<file path="src/rtl/dram_lsu.sv">
// Load/store unit between the MEM stage and the memory read/write port: alignment check, size-masked stores,
// sign/zero-extended loads, stall and timeout. Optional counters enabled by DRAM_LSU_ACCESS_COUNT_EN.
module dram_lsu #(
    parameter int WORD_SIZE      = 32,
    parameter int ADDRESS_SIZE   = 16,
    parameter int TIMEOUT_CYCLES = 15
) (
    input  logic                    clk,
    input  logic                    rst,
    input  logic                    req_valid,
    input  logic                    req_we,
    input  logic [1:0]              req_size,
    input  logic                    req_signed,
    input  logic [ADDRESS_SIZE-1:0] req_addr,
    input  logic [WORD_SIZE-1:0]    req_wdata,
    output logic                    req_ready,
    output logic                    stall,
    output logic                    rsp_valid,
    output logic [WORD_SIZE-1:0]    rsp_rdata,
    output logic                    misaligned,
    output logic                    timeout_err,
    output logic                    mem_enable,
    output logic                    mem_rnw,
    output logic [ADDRESS_SIZE-1:0] mem_addr,
    output logic [WORD_SIZE-1:0]    mem_wdata,
    output logic                    mem_wdata_oe,
    input  logic [WORD_SIZE-1:0]    mem_rdata,
    input  logic                    mem_ready
`ifdef DRAM_LSU_ACCESS_COUNT_EN
    ,
    output logic [31:0]             load_cnt,
    output logic [31:0]             store_cnt,
    output logic [15:0]             misalign_cnt
`endif
);

    localparam int CW = $clog2(TIMEOUT_CYCLES + 1);

    typedef enum logic [1:0] {S_IDLE, S_ACCESS, S_RESP} state_t;

    state_t         state_q;
    logic [CW-1:0]  cnt_q;
    logic           we_q;
    logic           signed_q;
    logic [1:0]     size_q;

    logic                 misal_d;
    logic [WORD_SIZE-1:0] wdata_d;
    logic [WORD_SIZE-1:0] rdata_d;

    always_comb begin
        misal_d = 1'b0;
        wdata_d = req_wdata;
        case (req_size)
            2'b00: wdata_d = {{(WORD_SIZE-8){1'b0}}, req_wdata[7:0]};
            2'b01: begin
                misal_d = req_addr[0];
                wdata_d = {{(WORD_SIZE-16){1'b0}}, req_wdata[15:0]};
            end
            default: misal_d = |req_addr[1:0];
        endcase
    end

    always_comb begin
        rdata_d = mem_rdata;
        case (size_q)
            2'b00:   rdata_d = {{(WORD_SIZE-8){signed_q & mem_rdata[7]}}, mem_rdata[7:0]};
            2'b01:   rdata_d = {{(WORD_SIZE-16){signed_q & mem_rdata[15]}}, mem_rdata[15:0]};
            default: rdata_d = mem_rdata;
        endcase
    end

    always_ff @(posedge clk or negedge rst) begin
        if (!rst) begin
            state_q      <= S_IDLE;
            cnt_q        <= '0;
            we_q         <= 1'b0;
            signed_q     <= 1'b0;
            size_q       <= '0;
            req_ready    <= 1'b1;
            stall        <= 1'b0;
            rsp_valid    <= 1'b0;
            rsp_rdata    <= '0;
            misaligned   <= 1'b0;
            timeout_err  <= 1'b0;
            mem_enable   <= 1'b0;
            mem_rnw      <= 1'b1;
            mem_addr     <= '0;
            mem_wdata    <= '0;
            mem_wdata_oe <= 1'b0;
`ifdef DRAM_LSU_ACCESS_COUNT_EN
            load_cnt     <= '0;
            store_cnt    <= '0;
            misalign_cnt <= '0;
`endif
        end else begin
            misaligned <= 1'b0;
            rsp_valid  <= 1'b0;
            case (state_q)
                S_IDLE: begin
                    if (req_valid && req_ready) begin
                        if (misal_d) begin
                            misaligned <= 1'b1;
`ifdef DRAM_LSU_ACCESS_COUNT_EN
                            misalign_cnt <= misalign_cnt + 16'd1;
`endif
                        end else begin
                            state_q      <= S_ACCESS;
                            cnt_q        <= CW'(1);
                            we_q         <= req_we;
                            signed_q     <= req_signed;
                            size_q       <= req_size;
                            req_ready    <= 1'b0;
                            stall        <= 1'b1;
                            mem_enable   <= 1'b1;
                            mem_rnw      <= ~req_we;
                            mem_addr     <= req_addr;
                            mem_wdata    <= req_we ? wdata_d : '0;
                            mem_wdata_oe <= req_we;
                        end
                    end
                end
                S_ACCESS: begin
                    // First ACCESS cycle ignores mem_ready: it may still be high from the last access
                    if (mem_ready && cnt_q >= CW'(2)) begin
                        state_q      <= S_RESP;
                        mem_enable   <= 1'b0;
                        mem_wdata_oe <= 1'b0;
                        mem_rnw      <= 1'b1;
                        mem_wdata    <= '0;
                        rsp_valid    <= 1'b1;
                        rsp_rdata    <= we_q ? '0 : rdata_d;
`ifdef DRAM_LSU_ACCESS_COUNT_EN
                        if (we_q) store_cnt <= store_cnt + 32'd1;
                        else      load_cnt  <= load_cnt + 32'd1;
`endif
                    end else if (cnt_q == CW'(TIMEOUT_CYCLES)) begin
                        state_q      <= S_RESP;
                        mem_enable   <= 1'b0;
                        mem_wdata_oe <= 1'b0;
                        mem_rnw      <= 1'b1;
                        mem_wdata    <= '0;
                        rsp_valid    <= 1'b1;
                        rsp_rdata    <= '0;
                        timeout_err  <= 1'b1;
                    end else begin
                        cnt_q <= cnt_q + CW'(1);
                    end
                end
                S_RESP: begin
                    state_q   <= S_IDLE;
                    stall     <= 1'b0;
                    req_ready <= 1'b1;
                end
                default: state_q <= S_IDLE;
            endcase
        end
    end

endmodule

</file>
<file path="config.mk">
export PLATFORM = asap7
export DESIGN_NAME = dram_lsu
export DESIGN_NICKNAME = d
export VERILOG_FILES = /design/src/rtl/dram_lsu.sv
export SDC_FILE = /design/constraint.sdc
export NUM_CORES = 1
export LEC_CHECK = 0
export BUFFER_PORTS_ARGS = -buffer_cell BUFx2_ASAP7_75t_R
export CAP_MARGIN = 10
export CORE_MARGIN = 1.2
export CORE_UTILIZATION = 40
export CORNER = TC
export CTS_CLUSTER_DIAMETER = 40
export DETAILED_ROUTE_END_ITERATION = 10
export GPL_ROUTABILITY_DRIVEN = 0
export PLACE_DENSITY_LB_ADDON = 0.15
export SYNTH_ARGS = -nofsm -noshare
export SYNTH_HDL_FRONTEND = slang
export SYNTH_SLANG_ARGS = --single-unit
export TNS_END_PERCENT = 100
</file>
<file path="constraint.sdc">
# times in ps, capacitances in fF
create_clock -name clk -period 320 [get_ports clk]
set_input_delay 48 -clock clk [delete_from_list [all_inputs] [get_ports clk]]
set_output_delay 48 -clock clk [all_outputs]
set_load 3 [all_outputs]
</file>
==> reports/metrics.cfg, run 1 <==
[drt]
wirelength_m2_um=611
postRouteAntennaNets=0
dr_wl_m4_um=196
wire_per_inst_um=2.02
drcViolationCount=0
vias_per_cell=6.51
drt-initial-drc-count=153
dr.max_layer_used=M5
firstDrtPassIters=4
vias=5327
dr_wl_m3_um=736
drt-total-wl_mm=1.66

[logic_synthesis]
avgSynthCellArea_sq_um=0.152
yosysWarnings=1
seq_area_frac_synth=0.566
dominantRegCellSynth=DFFASRHQNx1
ys_top_cells_by_area=DFFASRHQNx1 (57%), AO22x1 (8.0%), INVx1 (6.7%)
synth_top_cell_by_area=DFFASRHQNx1
synthCells=432
synth_seq_cells=98
ys_types=30
synthArstFlopShare=1.00
synthesis.area_sq_um=65.6
synth.top_cell.area_share=0.566

[placement]
dp_slack_ps=44.3
dp_hpwl_mm=1.25
portBuffers=175

[cells_and_area]
final_cell_mix=BUFx2 (201), INVx1 (101), DFFASRHQNx1 (98), TIEHIx1 (98), AO21x1 (48)
antenna_cells=0
layout_commonest_cell=BUFx2
drive_gt1_frac=0.336
syn2layout_area_growth_pct=33.8
final_nets=810

[floorplanning]
coreArea_sq_um=158
die_height_um=15.2
num_rows=46
dieWidth_um=15.2
ios=176
start_util=0.414
die_area_sq_um=231

[clocking]
postCtsResizedCells=0
cts.clk_slew.worst_paths_ps=27
cts_tree=done
clk_latency_ps=65
cts.path.max_buffers=2
cts_root_buf=BUFx4
cts.sinks=98
htreeDepth=3
numCtsBuffers=9

[sta]
setup_ws_ps=39.4
clock-skew-final_ps=4.33
fin_crit_sh=0.877
finalMaxSlewViolations=0
period_minus_slack_ps=281
worst_pin_slew_ps=168
finalSetupViolCount=0
hold_ws_ps=10.5
tns_ps=0
hold_violations=0
slew_headroom=0.474
max_freq_mhz=3560
grt_setup_unrepaired=no

[worst_setup_path]
worstSetupStartpointType=flop
required_ps=368
worstPathMaxFanout=17
arrival_ps=329
r2r-start=cnt_q[1]
worstSetupPathType=flop to flop
crit_slowest_cell=DFFASRHQNx1
crit_chain=AND3x1 -> OAI21x1 -> AOI22x1 -> BUFx3 -> AO21x1
max_stage_delay_ps=76
crit_path_end_kind=flop
critPathLaunch=cnt_q[1]

[pwr]
p_leak_nw=58.3
power_density_mw_per_mm2=17500
worst_ir_drop_vdd_mv=4.24

[grt]
grt_pass1_vias=5042
grt_pass1_wl_mm=2.54
track_usage=0.0869
grt_max_degree=48
gr-total-overflow=0

[outcome]
status=finished clean

[min_path]
hold_path_class=primary input to flop
hp-start=req_addr[4]

[job]
cap_violations=0

==> registers in the layout (all words and copies together) (netlist names), 2 cells and up <==
name / flops
cnt_q: 4
mem_addr: 16
mem_wdata: 32
rsp_rdata: 32
size_q: 2
state_q: 2
==> layer usage <==
metal | up-vias | global-route usage
M3 | 381 | 0.160
M5 | 0 | 0.0408
M7 | - | 0
M6 | 0 | 0
M4 | 99 | 0.0339
M2 | 2891 | 0.196
M1 | 1956 | -
==> repair_timing <==
item / CTS / global route
endpoints found under the hold margin: 16 / 10
hold buffers: 15 / 10
setup buffers: 0 / 0
==> where the power goes <==
group	total [W]	switching (W)	internal [W]
sequential	0.000582	0.0000556	0.000526
clock	0.000205	0.000111	0.0000947
combinational	0.000748	0.000438	0.000310
total	0.00153	0.000604	0.000931
==> critical path: cells and delay by family, from the launching register on <==
kind                   cells  cell delay (ps)
AOI/OAI and AO/OA          3               93
DFF                        1               76
buffers and inverters      1               46
and+or+nand+nor            1               45
==> area by class of cell <==
| type | count | area (sq um) |
|---|---|---|
| tie | 98 | 4.29 |
| inverter | 102 | 4.48 |
| tap | 92 | 2.68 |
| clock inverter | 1 | 0.0729 |
| fill | 903 | 70.5 |
| clock buffer | 14 | 1.65 |
| sequential | 98 | 37.1 |
| timing repair buffer | 214 | 16.0 |
| multi-input combinational | 199 | 21.4 |
==> metrics by stage <==
step / total power [W] / utilization / cells / instance area (sq um)
2_1_floorplan: 0.00111 / - / 529 / 69.8
3_3_place_gp: 0.00133 / 0.532 / 778 / 84.2
3_5_place_dp: 0.00134 / 0.532 / 778 / 84.2
4_1_cts: 0.00154 / 0.550 / 808 / 87.0
5_1_grt: 0.00160 / 0.554 / 818 / 87.7
6_report: 0.00153 / 0.554 / 818 / 87.7
==> Yosys cell counts (2+ instances only) <==
cell / number
AND3x1: 24
DFFASRHQNx1: 98
AO22x1: 40
BUFx2: 26
NAND2x1: 4
AND2x2: 7
BUFx3: 5
OR4x1: 4
AO21x1: 48
AOI21x1: 9
NAND3x1: 2
OR3x1: 3
AO32x1: 19
OA21x2: 3
INVx1: 101
AND5x1: 16
OAI21x1: 10
==> logic make-up (layout without fill, tap and decap cells) <==
family / count (synthesis) / after routing / share of synthesized area
other: 1 / 98 / 0.000667
buffers and inverters: 134 / 331 / 0.106
AO/OA/AOI/OAI: 134 / 134 / 0.227
flip-flops: 98 / 98 / 0.566
AND/OR/NAND/NOR: 65 / 65 / 0.0998
==> worst paths after layout <==
| check | end | slack (ps) | cells past startpoint |
|---|---|---|---|
| setup / recovery | mem_wdata[24] | 39 | 5 |
| hold / removal | mem_addr[4] | 10 | 3 |
| setup reg to reg | mem_wdata[24] | 39 | 5 |
| hold reg to reg | timeout_err | 55 | 1 |
| max in group asynchronous | mem_addr[2] | 199 | 3 |
| min in group asynchronous | rsp_rdata[25] | 14 | 2 |
Power figures use the tool's default switching activity.
==> inputs of run 2 (changes only) <==
--- a/config.mk
+++ b/config.mk
@@ -13,7 +13,7 @@
 export CTS_CLUSTER_DIAMETER = 40
 export DETAILED_ROUTE_END_ITERATION = 10
 export GPL_ROUTABILITY_DRIVEN = 0
-export PLACE_DENSITY_LB_ADDON = 0.15
+export PLACE_DENSITY = 0.67
 export SYNTH_ARGS = -nofsm -noshare
 export SYNTH_HDL_FRONTEND = slang
 export SYNTH_SLANG_ARGS = --single-unit
==> constraint.sdc (replaced) <==
# times in ps, capacitances in fF
create_clock -name clk -period 320 [get_ports clk]
set_input_delay 48 -clock clk [delete_from_list [all_inputs] [get_ports clk]]
set_output_delay 48 -clock clk [all_outputs]
set_load 1 [all_outputs]
==> reports/metrics.cfg, run 2 (synthesized netlist as in run 1, its figures left out) <==
[drt]
wirelength_m2_um=607  ; -0.65%
drt-initial-drc-count=109  ; -29%
wire_per_inst_um=2.05  ; +1.0%
postRouteAntennaNets=0  ; unchanged
firstDrtPassIters=4  ; unchanged
drt-total-wl_mm=1.67  ; +0.79%
dr_wl_m4_um=234  ; +19%
vias=5388  ; +1.1%
vias_per_cell=6.60  ; +1.4%
dr_wl_m3_um=747  ; +1.5%
dr.max_layer_used=M5
drcViolationCount=0  ; unchanged

[clocking]
htreeDepth=3  ; unchanged
cts.path.max_buffers=2  ; unchanged
cts.clk_slew.worst_paths_ps=26  ; about the same
postCtsResizedCells=0  ; unchanged
clk_latency_ps=64  ; about the same
cts.sinks=98  ; unchanged
numCtsBuffers=9  ; unchanged
cts_tree=done
cts_root_buf=BUFx4

[worst_setup_path]
required_ps=367  ; about the same
r2r_slack_ps=45  ; +6 ps
worstSetupPathType=flop to flop
worstPathMaxFanout=20  ; +3
crit_path_end_kind=flop
arrival_ps=322  ; -7 ps
worstSetupStartpointType=flop

[sta]
finalMaxSlewViolations=0  ; unchanged
slew_headroom=0.592  ; +0.118
fin_crit_sh=0.860  ; -0.0172
grt_setup_unrepaired=no
worst_pin_slew_ps=131  ; -37.7 ps
hold_violations=0  ; unchanged
clock-skew-final_ps=3.75  ; -0.575 ps
tns_ps=0  ; unchanged
period_minus_slack_ps=275  ; -5.52 ps
setup_ws_ps=44.9  ; +5.52 ps
max_freq_mhz=3640  ; +2.0%
finalSetupViolCount=0  ; unchanged

[floorplanning]
coreArea_sq_um=158  ; unchanged
num_rows=46  ; unchanged
ios=176  ; unchanged
start_util=0.414  ; unchanged
die_height_um=15.2  ; unchanged
die_area_sq_um=231  ; unchanged
dieWidth_um=15.2  ; unchanged

[min_path]
hold_path_class=primary input to flop

[placement]
dp_slack_ps=47.0  ; +2.71 ps
portBuffers=175  ; unchanged
dp_hpwl_mm=1.24  ; -0.55%

[cells_and_area]
antenna_cells=0  ; unchanged
reg_top3=mem_wdata: 32 flops, rsp_rdata: 32 flops, mem_addr: 16 flops
final_cell_mix=BUFx2 (197), INVx1 (101), DFFASRHQNx1 (98), TIEHIx1 (98), AO21x1 (48)
layout_commonest_cell=BUFx2
drive_gt1_frac=0.334  ; -0.00183
final_nets=808  ; -0.25%
syn2layout_area_growth_pct=33.7  ; about the same

[job]
cap_violations=0  ; unchanged

[grt]
grt_pass1_vias=5024  ; -0.36%
track_usage=0.0880  ; +0.00109
grt_pass1_wl_mm=2.59  ; +1.8%
grt_max_degree=44  ; -8.3%
gr-total-overflow=0  ; unchanged

[pwr]
power_density_mw_per_mm2=16400  ; -6.4%
worst_ir_drop_vdd_mv=3.83  ; -9.8%
p_leak_nw=58.4  ; +0.13%

[outcome]
status=finished clean

[run 2: cell types whose count changed in the layout (fill, tap and decap cells not counted)]
cell,delta
BUFx10,-1
BUFx2,-4
BUFx3,+1
BUFx8,+2
[run 2: stage by stage]
step | instance area [sq um] | util | hold WS [ps] | total power (W) | cells
final | 87.7 | 0.554 | 3.90 | 0.00144 | 816
after global routing | 87.7 | 0.554 | 0.170 | 0.00150 | 816
after CTS | 87.2 | 0.551 | 0.364 | 0.00144 | 809
after detailed placement | 84.3 | 0.533 | 56.3 | 0.00123 | 779
after global placement | 84.3 | 0.533 | 56.5 | 0.00122 | 779
after floorplan | 69.8 | - | 21.3 | 0.00100 | 529
[run 2: metal layers]
| metal | track usage | vias to the layer above |
|---|---|---|
| M7 | 0 | - |
| M6 | 0 | 0 |
| M5 | 0.0323 | 0 |
| M4 | 0.0397 | 85 |
| M3 | 0.161 | 427 |
| M2 | 0.202 | 2924 |
| M1 | - | 1952 |
[run 2: layout make-up]
type	instances	area, sq um
clock buffer	14	1.72
sequential	98	37.1
inverter	102	4.48
tie	98	4.29
clock inverter	1	0.0729
fill	869	70.6
multi-input combinational	199	21.4
tap	92	2.68
timing repair buffer	212	15.9
[run 2: repair_timing]
action                    CTS  global route
setup buffers               0             0
hold buffers               15             7
hold endpoints to repair   38             7
[run 2: final timing paths]
path / startpoint / end / cells after the start
setup / recovery: state_q[0] / mem_wdata[29] / 4
hold / removal: req_wdata[3] / mem_wdata[3] / 2
setup reg to reg: state_q[0] / mem_wdata[29] / 4
hold reg to reg: timeout_err / timeout_err / 1
max in group asynchronous: rst / rsp_rdata[26] / 3
min in group asynchronous: rst / rsp_rdata[21] / 2
[run 2: where the power goes]
| group | switching, W | internal, W |
|---|---|---|
| clock | 0.000113 | 0.0000994 |
| combinational | 0.000334 | 0.000307 |
| sequential | 0.0000564 | 0.000526 |
| total | 0.000503 | 0.000933 |
[run 2: worst max-delay path, cell delays in order (launching register included)]
cell	delay (ps)
DFFASRHQNx1	76
INVx1	30
NAND2x1	69
AND5x1	57
AO21x1	18
==> inputs of run 3 (changes only) <==
--- a/config.mk
+++ b/config.mk
@@ -10,6 +10,7 @@
 export CORE_MARGIN = 1.2
 export CORE_UTILIZATION = 40
 export CORNER = TC
+export CTS_BUF_LIST = BUFx2_ASAP7_75t_R BUFx4_ASAP7_75t_R BUFx8_ASAP7_75t_R
 export CTS_CLUSTER_DIAMETER = 40
 export DETAILED_ROUTE_END_ITERATION = 10
 export GPL_ROUTABILITY_DRIVEN = 0
==> reports/metrics.cfg, run 3 (synthesized netlist as in run 1, its figures left out) <==
[worst_setup_path]
crit_path_end_kind=flop
endpoint=mem_wdata[1]
timing.rr.end=mem_wdata[1]
critPathLaunch=state_q[1]
required_ps=380  ; +13 ps
r2r_slack_ps=45  ; about the same
worstSetupStartpointType=flop
worstPathMaxFanout=26  ; +30%
rr_worst_depth=4  ; unchanged
r2r-start=state_q[1]
worstSetupPathType=flop to flop
arrival_ps=335  ; +13 ps

[job]
cap_violations=0  ; unchanged

[min_path]
hold_path_class=primary input to flop

[grt]
grt_max_degree=44  ; unchanged
track_usage=0.0881  ; about the same
grt_pass1_wl_mm=2.59  ; unchanged
gr-total-overflow=0  ; unchanged
grt_pass1_vias=5020  ; -0.080%

[cells_and_area]
drive_gt1_frac=0.335  ; +0.000918
antenna_cells=0  ; unchanged
layout_commonest_cell=BUFx2
syn2layout_area_growth_pct=33.6  ; about the same
utilization=0.554  ; about the same
final_cell_mix=BUFx2 (198), INVx1 (101), DFFASRHQNx1 (98), TIEHIx1 (98), AO21x1 (48)
multiInputGateArea_sq_um=21.4  ; unchanged
regArea_sq_um=37.1  ; unchanged
final_nets=809  ; +0.12%
reg_top3=mem_wdata: 32 flops, rsp_rdata: 32 flops, mem_addr: 16 flops
fillers=868  ; -0.12%

[drt]
vias=5398  ; +0.19%
wire_per_inst_um=2.05  ; about the same
vias_per_cell=6.61  ; about the same
drt-initial-drc-count=133  ; +22%
drcViolationCount=0  ; unchanged
postRouteAntennaNets=0  ; unchanged
drt-total-wl_mm=1.67  ; +0.18%
firstDrtPassIters=4  ; unchanged

[clocking]
cts.sinks=98  ; unchanged
numCtsBuffers=9  ; unchanged
cts_tree=done
cts.clk_slew.worst_paths_ps=25  ; about the same
clk_latency_ps=65  ; about the same
cts.path.max_buffers=2  ; unchanged
cts_root_buf=BUFx4
postCtsResizedCells=0  ; unchanged
htreeDepth=3  ; unchanged

[pwr]
worst_ir_drop_vdd_mv=3.82  ; about the same
p_leak_nw=58.2  ; -0.32%
power_density_mw_per_mm2=16200  ; -0.80%

[sta]
period_minus_slack_ps=275  ; -0.0641 ps
slew_headroom=0.598  ; +0.00613
finalMaxSlewViolations=0  ; unchanged
clock-skew-final_ps=3.86  ; +0.102 ps
fin_crit_sh=0.859  ; about the same
grt_setup_unrepaired=no
hold_violations=0  ; unchanged
tns_ps=0  ; unchanged
worst_pin_slew_ps=129  ; -1.96 ps
finalSetupViolCount=0  ; unchanged
max_freq_mhz=3640  ; about the same

[floorplanning]
start_util=0.414  ; unchanged
ios=176  ; unchanged
num_rows=46  ; unchanged
dieWidth_um=15.2  ; unchanged
coreArea_sq_um=158  ; unchanged
die_area_sq_um=231  ; unchanged
die_height_um=15.2  ; unchanged

[placement]
dp_hpwl_mm=1.24  ; unchanged
portBuffers=175  ; unchanged

[outcome]
status=finished clean

-- run 3: cell count changes in the layout (fill, tap and decap cells not counted), sizes merged --
cell  previous run  this run
INV            103       104
-- run 3: timing repair --
item,CTS,global route
endpoints found under the setup margin,0,0
endpoints found under the hold margin,38,8
hold buffers,15,8
setup buffers,0,0
-- run 3: report_power, final --
group          internal (W)  switching [W]  total, W
sequential         0.000526      0.0000562  0.000582
combinational      0.000308       0.000333  0.000641
clock             0.0000872       0.000113  0.000200
-- run 3: layout make-up --
type                            count  area share
Timing Repair Buffer              213       0.182
Tie cell                           98      0.0489
Clock inverter                      2     0.00150
Inverter                          102      0.0511
Sequential cell                    98       0.424
Multi-Input combinational cell    199       0.245
Tap cell                           92      0.0306
Clock buffer                       13      0.0173
-- run 3: critical path, cell delays in order (launching register included) --
cell and delay (ps):
DFFASRHQNx1 84, AND4x2 73, AOI22x1 22, BUFx3 41
AO32x1 43
-- run 3: per-layer routing --
metal / up-vias / routed length (um) / GRT usage
M7: - / 0 / 0
M6: 0 / 0 / 0
M5: 0 / 79 / 0.0328
M4: 83 / 235 / 0.0397
M3: 435 / 746 / 0.161
M2: 2926 / 609 / 0.202
M1: 1954 / - / -
-- run 3: worst min path at each step --
stage                             from      endpoint  slack (ps)  cells past startpoint
after global routing      req_wdata[3]  mem_wdata[3]        0.01                      2
after detailed placement   timeout_err   timeout_err          56                      1
final                     req_wdata[3]  mem_wdata[3]           4                      2
after CTS                 req_wdata[9]  mem_wdata[9]         0.2                      2
after global placement     timeout_err   timeout_err          56                      1
after floorplan                    rst       mem_rnw          21                      0
-- run 3: metrics by stage --
| stage | hold slack [ps] | std cells | total power (W) | cell area [sq um] | setup slack (ps) |
|---|---|---|---|---|---|
| after floorplan | 21.3 | 529 | 0.00100 | 69.8 | 78.1 |
| final | 3.76 | 817 | 0.00142 | 87.6 | 45.0 |
| after detailed placement | 56.3 | 779 | 0.00123 | 84.3 | 47.0 |
| after global routing | 0.0110 | 817 | 0.00148 | 87.6 | 32.8 |
| after CTS | 0.207 | 809 | 0.00143 | 87.0 | 46.7 |
| after global placement | 56.5 | 779 | 0.00122 | 84.3 | 53.8 |
